<file path="config.mk">
export PLATFORM = asap7
export DESIGN_NAME = commit_trace_buffer_flat
export DESIGN_NICKNAME = d
export VERILOG_FILES = /design/src/rtl/trace_pkg.sv /design/src/rtl/commit_trace_buffer_if.sv /design/src/rtl/trace_fifo.sv /design/src/rtl/commit_trace_buffer.sv /design/src/flat_wrapper.sv
export SDC_FILE = /design/constraint.sdc
export NUM_CORES = 2
export LEC_CHECK = 0
export ABC_AREA = 1
export BUFFER_PORTS_ARGS = -buffer_cell BUFx2_ASAP7_75t_R
export CAP_MARGIN = 20
export CORE_ASPECT_RATIO = 0.7
export CORE_UTILIZATION = 55
export CORNER = TC
export CTS_BUF_LIST = BUFx2_ASAP7_75t_R
export DETAILED_ROUTE_END_ITERATION = 16
export PLACE_DENSITY = 0.85
export RECOVER_POWER = 25
export SLEW_MARGIN = 10
export SYNTH_ARGS = -nofsm -noshare
export SYNTH_HDL_FRONTEND = slang
export SYNTH_HIERARCHICAL = 1
export SYNTH_MINIMUM_KEEP_SIZE = 0
export SYNTH_SLANG_ARGS = --single-unit
</file>
<file path="constraint.sdc">
# times in ps, capacitances in fF
create_clock -name clock -period 1438 [get_ports clock]
set_clock_uncertainty 20 [all_clocks]
set_input_delay 143.8 -clock clock [delete_from_list [all_inputs] [get_ports clock]]
set_output_delay 143.8 -clock clock [all_outputs]
set_load 1 [all_outputs]
</file>
<file path="src/rtl/trace_pkg.sv">
// Shared definitions for the commit trace buffer: ebreak encoding, FSM states, entry layout.
// Entry layout widens to carry a cycle stamp when TRACE_TIMESTAMP_EN is defined.
package trace_pkg;

    localparam logic [31:0] EBREAK_INST = 32'h0010_0073;

    typedef enum logic [1:0] {
        TR_RUN    = 2'd0,
        TR_DRAIN  = 2'd1,
        TR_HALTED = 2'd2
    } tr_state_t;

`ifdef TRACE_TIMESTAMP_EN
    localparam int ENTRY_W = 224;

    typedef struct packed {
        logic [63:0] cycle;
        logic [63:0] pc;
        logic [31:0] inst;
        logic [63:0] seq;
    } trace_entry_t;
`else
    localparam int ENTRY_W = 160;

    typedef struct packed {
        logic [63:0] pc;
        logic [31:0] inst;
        logic [63:0] seq;
    } trace_entry_t;
`endif

endpackage

</file>
<file path="src/rtl/commit_trace_buffer_if.sv">
// Trace drain handshake: the buffer (master) presents the head entry, the consumer (slave) accepts it.
// trace_cycle_o exists only when TRACE_TIMESTAMP_EN is defined.
interface commit_trace_buffer_if;

    logic        trace_valid_o;
    logic        trace_ready_i;
    logic [63:0] trace_pc_o;
    logic [31:0] trace_inst_o;
    logic [63:0] trace_seq_o;
`ifdef TRACE_TIMESTAMP_EN
    logic [63:0] trace_cycle_o;
`endif

    modport master (
        input  trace_ready_i,
        output trace_valid_o,
        output trace_pc_o,
        output trace_inst_o,
`ifdef TRACE_TIMESTAMP_EN
        output trace_cycle_o,
`endif
        output trace_seq_o
    );

    modport slave (
        output trace_ready_i,
        input  trace_valid_o,
        input  trace_pc_o,
        input  trace_inst_o,
`ifdef TRACE_TIMESTAMP_EN
        input  trace_cycle_o,
`endif
        input  trace_seq_o
    );

endinterface

</file>
<file path="src/rtl/trace_fifo.sv">
// Power-of-two FIFO with wrap-bit pointers; head word is read combinationally so a pushed entry
// is visible the cycle after the push. A push into a full FIFO is accepted only alongside a pop.
module trace_fifo #(
    parameter int  DEPTH = 16,
    parameter int  WIDTH = 160,
    localparam int PTR_W = $clog2(DEPTH)
) (
    input  logic             clock,
    input  logic             reset,
    input  logic             push,
    input  logic [WIDTH-1:0] wdata,
    input  logic             pop,
    output logic [WIDTH-1:0] rdata,
    output logic             full,
    output logic             empty,
    output logic [PTR_W:0]   level
);

    localparam logic [PTR_W:0] PTR_ONE = (PTR_W + 1)'(1);

    logic [WIDTH-1:0] mem [DEPTH];
    logic [PTR_W:0]   wptr_reg;
    logic [PTR_W:0]   rptr_reg;
    logic             do_push;
    logic             do_pop;

    assign empty   = (wptr_reg == rptr_reg);
    assign full    = (wptr_reg[PTR_W] != rptr_reg[PTR_W]) &&
                     (wptr_reg[PTR_W-1:0] == rptr_reg[PTR_W-1:0]);
    assign level   = wptr_reg - rptr_reg;
    assign do_pop  = pop && !empty;
    // When full, the slot being written is the one being popped this cycle.
    assign do_push = push && (!full || do_pop);

    always_ff @(posedge clock or posedge reset) begin
        if (reset) begin
            wptr_reg <= '0;
            rptr_reg <= '0;
        end else begin
            if (do_push) wptr_reg <= wptr_reg + PTR_ONE;
            if (do_pop)  rptr_reg <= rptr_reg + PTR_ONE;
        end
    end

    always_ff @(posedge clock) begin
        if (do_push) mem[wptr_reg[PTR_W-1:0]] <= wdata;
    end

    assign rdata = mem[rptr_reg[PTR_W-1:0]];

endmodule

</file>
<file path="src/rtl/commit_trace_buffer.sv">
// Captures each CPU retirement into a trace FIFO, drains it over valid/ready, halts after ebreak drains.
// Define TRACE_TIMESTAMP_EN to stamp every entry with a free-running cycle counter.
module commit_trace_buffer
    import trace_pkg::*;
#(
    parameter int          DEPTH  = 16,
    parameter logic [31:0] EBREAK = EBREAK_INST,
    localparam int         PTR_W  = $clog2(DEPTH)
) (
    input  logic                  clock,
    input  logic                  reset,
    input  logic [63:0]           pc_i,
    input  logic [31:0]           inst_i,
    input  logic [63:0]           nr_insts_i,
    commit_trace_buffer_if.master trace,
    output logic [PTR_W:0]        level_o,
    output logic [31:0]           dropped_o,
    output logic                  skip_err_o,
    output logic                  halted_o
);

    logic [63:0]        prev_cnt_reg;
    logic [31:0]        dropped_reg;
    logic               skip_err_reg;
    tr_state_t          state_reg;
    tr_state_t          state_next;
    logic               retire;
    logic               pop;
    logic               full;
    logic               empty;
    logic [63:0]        delta;
    logic [ENTRY_W-1:0] wdata;
    logic [ENTRY_W-1:0] rdata;
    trace_entry_t       new_entry;
    trace_entry_t       head_entry;
`ifdef TRACE_TIMESTAMP_EN
    logic [63:0]        cycle_reg;
`endif

    // Counter wrap from all-ones to zero falls out of the modulo subtraction as delta 1.
    assign retire = (nr_insts_i != prev_cnt_reg) && (state_reg == TR_RUN);
    assign delta  = nr_insts_i - prev_cnt_reg;
    assign pop    = !empty && trace.trace_ready_i;

    always_comb begin
        new_entry       = '0;
        new_entry.pc    = pc_i;
        new_entry.inst  = inst_i;
        new_entry.seq   = nr_insts_i;
`ifdef TRACE_TIMESTAMP_EN
        new_entry.cycle = cycle_reg;
`endif
    end

    assign wdata = new_entry;

    trace_fifo #(
        .DEPTH (DEPTH),
        .WIDTH (ENTRY_W)
    ) u_fifo (
        .clock (clock),
        .reset (reset),
        .push  (retire),
        .wdata (wdata),
        .pop   (pop),
        .rdata (rdata),
        .full  (full),
        .empty (empty),
        .level (level_o)
    );

    // Head is forced to zero while empty so stale storage never leaks onto the outputs.
    assign head_entry          = empty ? '0 : trace_entry_t'(rdata);
    assign trace.trace_valid_o = !empty;
    assign trace.trace_pc_o    = head_entry.pc;
    assign trace.trace_inst_o  = head_entry.inst;
    assign trace.trace_seq_o   = head_entry.seq;
`ifdef TRACE_TIMESTAMP_EN
    assign trace.trace_cycle_o = head_entry.cycle;
`endif

    always_comb begin
        state_next = state_reg;
        unique case (state_reg)
            TR_RUN:    if (retire && inst_i == EBREAK) state_next = TR_DRAIN;
            // Halt as soon as the final pop empties the FIFO.
            TR_DRAIN:  if (empty || (pop && level_o == (PTR_W + 1)'(1))) state_next = TR_HALTED;
            TR_HALTED: state_next = TR_HALTED;
            default:   state_next = TR_RUN;
        endcase
    end

    always_ff @(posedge clock or posedge reset) begin
        if (reset) begin
            prev_cnt_reg <= '0;
            dropped_reg  <= '0;
            skip_err_reg <= 1'b0;
            state_reg    <= TR_RUN;
        end else begin
            prev_cnt_reg <= nr_insts_i;
            state_reg    <= state_next;
            if (retire && delta > 64'd1) skip_err_reg <= 1'b1;
            if (retire && full && !pop && dropped_reg != 32'hFFFF_FFFF)
                dropped_reg <= dropped_reg + 32'd1;
        end
    end

`ifdef TRACE_TIMESTAMP_EN
    always_ff @(posedge clock or posedge reset) begin
        if (reset) cycle_reg <= '0;
        else       cycle_reg <= cycle_reg + 64'd1;
    end
`endif

    assign dropped_o  = dropped_reg;
    assign skip_err_o = skip_err_reg;
    assign halted_o   = (state_reg == TR_HALTED);

endmodule

</file>
<file path="src/flat_wrapper.sv">
// flat-port wrapper written by rule: the top's interface ports become plain ports
module commit_trace_buffer_flat import trace_pkg::*;
#(
    parameter int          DEPTH  = 16,
    parameter logic [31:0] EBREAK = EBREAK_INST,
    localparam int         PTR_W  = $clog2(DEPTH)
)
  (clock, reset, pc_i, inst_i, nr_insts_i, level_o, dropped_o, skip_err_o, halted_o, trace_trace_ready_i, trace_trace_valid_o, trace_trace_pc_o, trace_trace_inst_o, trace_trace_seq_o);
  commit_trace_buffer_if trace_i ();
  input  logic clock;
  input  logic reset;
  input  logic [63:0] pc_i;
  input  logic [31:0] inst_i;
  input  logic [63:0] nr_insts_i;
  output logic [PTR_W:0] level_o;
  output logic [31:0] dropped_o;
  output logic skip_err_o;
  output logic halted_o;
  input wire logic [$bits(trace_i.trace_ready_i)-1:0] trace_trace_ready_i;
  output wire logic [$bits(trace_i.trace_valid_o)-1:0] trace_trace_valid_o;
  output wire logic [$bits(trace_i.trace_pc_o)-1:0] trace_trace_pc_o;
  output wire logic [$bits(trace_i.trace_inst_o)-1:0] trace_trace_inst_o;
  output wire logic [$bits(trace_i.trace_seq_o)-1:0] trace_trace_seq_o;
  assign trace_i.trace_ready_i = trace_trace_ready_i;
  assign trace_trace_valid_o = trace_i.trace_valid_o;
  assign trace_trace_pc_o = trace_i.trace_pc_o;
  assign trace_trace_inst_o = trace_i.trace_inst_o;
  assign trace_trace_seq_o = trace_i.trace_seq_o;
  commit_trace_buffer #(.DEPTH(DEPTH), .EBREAK(EBREAK)) u_core (.clock(clock), .reset(reset), .pc_i(pc_i), .inst_i(inst_i), .nr_insts_i(nr_insts_i), .trace(trace_i), .level_o(level_o), .dropped_o(dropped_o), .skip_err_o(skip_err_o), .halted_o(halted_o));
endmodule
</file>
* Yosys cells after proc, flatten, opt, wreduce, memory -nomap -nowiden *
Memory sizes are Yosys's and may differ from the RTL's.
Index checks and enable logic that the tools add are counted.

operators by class
  add/sub/neg operators = 5
  magnitude comparators = 1
  equality and inequality tests = 11
  multiplexer cells = 6
  reductions and logical operators = 18

operator list
  operator                                                                 count
  160-bit 2-to-1 mux                                                       1
  64-bit by 1-bit > comparator with 1-bit output, second input constant    1
  64-bit inequality test                                                   1
  64-bit subtractor                                                        1
  32-bit by 1-bit adder with 32-bit output, second input constant          1
  32-bit by 21-bit == test with 1-bit output, second input constant        1
  32-bit inequality test, second input constant                            1
  1-bit logical AND                                                        11
  5-bit by 1-bit adder with 5-bit output, second input constant            2
  2-bit case mux with 3 select lines                                       1
  5-bit by 1-bit == test with 1-bit output, second input constant          1
  5-bit == test                                                            1
  5-bit subtractor                                                         1
  4-bit == test                                                            1
  2-bit 2-to-1 mux                                                         2
  1-bit logical NOT                                                        3
  2-bit by 1-bit == test with 1-bit output, second input constant          1
  2-bit == test, second input constant                                     1
  2-bit logical NOT                                                        1
  1-bit logical OR                                                         2
  1-bit 2-to-1 mux                                                         2
  2-bit by 1-bit inequality test with 1-bit output, second input constant  1
  2-bit inequality test, second input constant                             1
  2-bit AND reduction                                                      1
  1-bit inequality test                                                    1

storage, ports and cells
  register bits after elaboration = 109
  bits in writable memories = 2560
  input port bits = 163
  output and inout port bits = 200
  word-level logic and storage cells = 48
  memories = 1

memories
  name               depth  bits a word  rd ports  clocked after memory_dff  wr ports  RTL line          source
  u_core.u_fifo.mem  16     160          1         0                         1         trace_fifo.sv:21  logic [WIDTH-1:0] mem [DEPTH];

* Logic depth before layout (Yosys ltp) *
  depth in word-level cells = 8
  gate-level depth with buffers = 18
  depth with buffers taken out = 18

* By module *
Netlist, hierarchy kept.

by module, submodules not included
  module               times used  cells each  area each (µm²)  sequential area each (µm²)
  trace_fifo           1           18646       2314.444         750.287
  commit_trace_buffer  1           1614        186.814          37.529

* Least setup slack after synthesis *
OpenSTA, ideal clock, no wires.

  path type = in2reg
  from = input nr_insts_i[16]
  to = memory u_core.u_fifo.mem[13][125]
  setup time = 20.6 ps
  data arrival time = 529.2 ps
  data required time = 1397.4 ps
  setup slack = 868.2 ps
  stages on the path = 16
  buffers on the path = 4
  cell sequence = XOR2x2 -> NAND2x1 -> NOR2x1 -> INVx1 -> NOR2x1 -> AND2x2 -> AND5x1 -> OR2x2 -> INVx1 -> OAI21x1 -> BUFx2 -> BUFx3 -> BUFx3 -> BUFx2 -> OAI21x1 -> NAND2x1

on the way
  longest elaborated chain between the ends = 5

RTL lines
  item                                    RTL line                   source
  start, declared                         flat_wrapper.sv:14         input logic [63:0] nr_insts_i;
  64-bit inequality test                  commit_trace_buffer.sv:41  assign retire = (nr_insts_i != prev_cnt_reg) && (state_reg == TR_RUN);
  1-bit logical AND                       commit_trace_buffer.sv:41
  net u_core.retire                       commit_trace_buffer.sv:27  logic retire;
  1-bit logical AND                       trace_fifo.sv:33           assign do_push = push && (!full || do_pop);
  1-bit 2-to-1 mux                        trace_fifo.sv:46           if (do_push) mem[wptr_reg[PTR_W-1:0]] <= wdata;
  1-bit 2-to-1 mux (not written as such)  trace_fifo.sv:46
  end, declared                           trace_fifo.sv:21

The timed path passes the listed nets, and every way through them passes these cells.

* Worst setup path after layout *
  from = register u_core.prev_cnt_reg[31]
  to = memory u_core.u_fifo.mem[2][61]

on the way
  longest elaborated chain between the ends = 5

RTL lines
  item                                    RTL line                    source
  start, declared                         commit_trace_buffer.sv:22   logic [63:0] prev_cnt_reg;
  start signal, assigned                  commit_trace_buffer.sv:100  prev_cnt_reg <= nr_insts_i;
  64-bit inequality test                  commit_trace_buffer.sv:41
  1-bit logical AND                       commit_trace_buffer.sv:41
  net u_core.retire                       commit_trace_buffer.sv:27
  1-bit logical AND                       trace_fifo.sv:33
  1-bit 2-to-1 mux                        trace_fifo.sv:46
  1-bit 2-to-1 mux (not written as such)  trace_fifo.sv:46

The timed path passes the listed nets, and every way through them passes these cells.

==> results.toml <==
[synthesis]
ys_ff_latch = 2669
yosys_warnings = 34
syn_area_per_cell_sq_um = 0.123
ys_types = 50
yosysSeqAreaShare_pct = 31.5
synth-async-reset-ratio_pct = 4.08
ys.flop_type = "DFFHQNx1"
synth_cells = 20260
synth_area_sq_um = 2500

[sta]
finalHoldViolCount = 0
report.final.slew_viol_count = 1723
fin_ws_ps = 192
worst_pin_slew_ps = 841
holdWs_ps = 24.1
rsz0062_at_grt = "false"
slew_headroom_pct = -163
timing.setup.tns_ps = 0
fin_crit_ps = 1246
finalSetupViolCount = 0
finalCritPeriodShare_pct = 86.6
max_clock_freq_mhz = 803

[clock_network]
htree_levels = 5
clock_path_buffers = 4
cts_sinks = 2669
cts_made_buffers = 445
clockRootBuffer = "BUFx2"
insertion_delay_ps = 231
path_clk_slew_ps = 40
cts_tree = "built"
cts_setup_buffers = 0

[grt]
grt_use_total_pct = 16.0
grt_pass1_wl_microns = 96400
grt_max_degree = 131
grt_overflow_total = 0
grt_pass1_vias = 159570

[final_layout]
post-route-util_pct = 56.3
nFillCells = 21236
largest_register_ffs = 2560
stdcell_count = 21243
fin_area_sq_um = 2550
layout.nets = 20365
antenna_cells = 0
drive_gt1_share_pct = 16.1
area_delta_synth_final_pct = 1.87

[job]
drv_cap = 11

[run_status]
violations = "max-capacitance violations, max-slew violations"
status = "complete, but fails checks"

[floorplan]
coreArea_sq_um = 4520
num_io_pins = 363
num_rows = 208
die_area_sq_um = 4830
fp.dieW_microns = 82.6
initial_utilization_pct = 55.3
die_h_microns = 58.4

[worst_setup_path]
required_ps = 1599
worst_path_max_delay_cell = "BUFx2"
start_kind = "flip-flop"
crit_fanout = 86
slowest_delay_ps = 270
end_kind = "flip-flop"
critical_path_class = "reg -> reg"
path_cells = "XOR2x2 -> NAND2x1 -> NOR2x1 -> AND2x2 -> AND2x2 -> AND5x1 -> OR2x2 -> INVx1 -> INVx1 -> AOI21x1 -> BUFx2 -> BUFx2 -> BUFx2 -> NAND3x1 -> NAND2x1"
crit_top_cell = "BUFx2"
crit_arrival_ps = 1407

[placement]
dp_worst_setup_slack_ps = 532
gp_congestion = 0.634
dp_cells = 19780
dpl.hpwl_microns = 36700
io_buffer_count = 362
place_area_sq_um = 2440

[power_and_ir_drop]
vdd_drop_max_mv = 3.96
power_mw = 13.7
power_leakage_nw = 1910
p_per_area_nw_per_um2 = 5390

[detailed_routing]
viasPerCell = 8.57
vias = 182121
wl_per_cell_microns = 3.14
post-route-drc-count = 0
routed_wl_microns = 66700
drtIter0Drc = 3783
postRouteAntennaNets = 0
dr.pass1.iters = 5

[hold_path]
worstHoldPathType = "in -> reg"
[worst max-delay path, delay by kind of cell (launching register included)]
family	cells	cell delay [ps]
AO/OA/AOI/OAI	1	46
XOR/XNOR	1	49
buffers and inverters	5	599
flip-flops	1	85
AND/OR/NAND/NOR	8	243
[Yosys cell counts, types with 4 or more instances]
library cell,n,area (sq um)
BUFx6f,72,10.5
DFFASRHQNx1,109,41.3
NAND2x2,6,0.875
AND4x1,5,0.510
BUFx4,17,1.74
OAI21x1,2944,343
BUFx2,1626,119
AND3x1,126,11.0
AO221x1,38,5.54
XNOR2x2,43,6.90
NOR2x1,522,45.7
OA211x2,142,16.6
NOR2x2,4,0.583
DFFHQNx1,2560,746
AO21x1,1680,147
NOR3x1,7,1.12
AO22x1,17,2.23
AOI21x1,219,25.5
INVx1,2771,121
OAI22x1,52,7.58
XNOR2x1,4,0.700
OR4x1,9,0.919
XOR2x2,125,20.0
BUFx3,244,21.3
BUFx5,13,1.52
NAND2x1,3376,295
NAND3x1,2584,414
AND5x1,6,0.700
AND2x2,265,23.2
AO21x2,7,0.714
OR2x2,10,0.875
OR3x1,74,6.47
OA21x2,553,56.4
XOR2x1,5,0.875
[placed cells by master, fill, tap and decap left out, types with 6 or more instances in the layout]
master	n
OR3x1	74
INVx4	26
NOR3x1	7
BUFx24	18
AO21x1	1681
BUFx10	35
OR4x1	9
AO21x2	6
XNOR2x2	43
BUFx6f	76
XOR2x2	125
INVx2	84
NAND3x1	2584
BUFx3	144
NAND2x1	3377
AO22x1	17
BUFx2	1732
NOR2x1	523
OA211x2	142
OR2x2	10
OAI21x1	2944
DFFHQNx1	2560
INVx1	2762
AO221x1	38
DFFASRHQNx1	109
AOI21x1	219
TIEHIx1	109
AND3x1	126
OA21x2	553
AND5x1	6
AND2x2	265
OAI22x1	52
[worst paths after layout]
path	from	to	slack, ps	depth (start not counted)
max	u_core/prev_cnt_reg[31]	u_core/u_fifo/mem[2][61]	192	15
min reg2reg	u_core/skip_err_o	u_core/skip_err_o	37	1
min in group asynchronous	reset	u_core/u_fifo/rptr_reg[2]	52	10
max reg2reg	u_core/prev_cnt_reg[31]	u_core/u_fifo/mem[2][61]	192	15
max in group asynchronous	reset	u_core/dropped_o[23]	979	9
min	inst_i[14]	u_core/state_reg[0]	24	7
[power breakdown]
group / internal (mW) / total, mW / switching, mW
registers: 4.09 / 4.58 / 0.492
logic: 3.10 / 7.82 / 4.72
clock network: 0.469 / 1.33 / 0.863
total: 7.66 / 13.7 / 6.07
[repair_timing]
item	4_1_cts	5_1_grt
hold buffers	615	71
gates resized for setup	0	0
endpoints found under the hold margin	2696	231
[area by class of cell]
| cell class | instances | area (sq um) | share of cell area [%] |
|---|---|---|---|
| Clock inverter | 112 | 8.16 | 0.320 |
| Clock buffer | 648 | 47.2 | 1.85 |
| Inverter | 2777 | 123 | 4.82 |
| Sequential cell | 2669 | 788 | 30.9 |
| Tap cell | 731 | 21.3 | 0.837 |
| Multi-Input combinational cell | 12837 | 1440 | 56.4 |
| Tie cell | 109 | 4.77 | 0.187 |
| Timing Repair Buffer | 1360 | 119 | 4.66 |
[cell families after synthesis]
family | synth area share, %
simple gates | 32.1
flops | 31.5
compound gates | 24.2
xor+xnor | 1.14
fa+ha+maj | 0.0245
other cells | 0.00350
buf+inv | 11.0
[layer usage]
metal | track usage (%) | up-vias | wire length (microns)
M1 | - | 64878 | -
M2 | 37.3 | 98568 | 20200
M3 | 32.5 | 16836 | 32200
M4 | 4.85 | 1775 | 12100
M5 | 3.03 | 60 | 2070
M6 | 0.0611 | 4 | 86
M7 | 0.0478 | - | 29
Note: power is estimated with default switching activity, not from simulation.
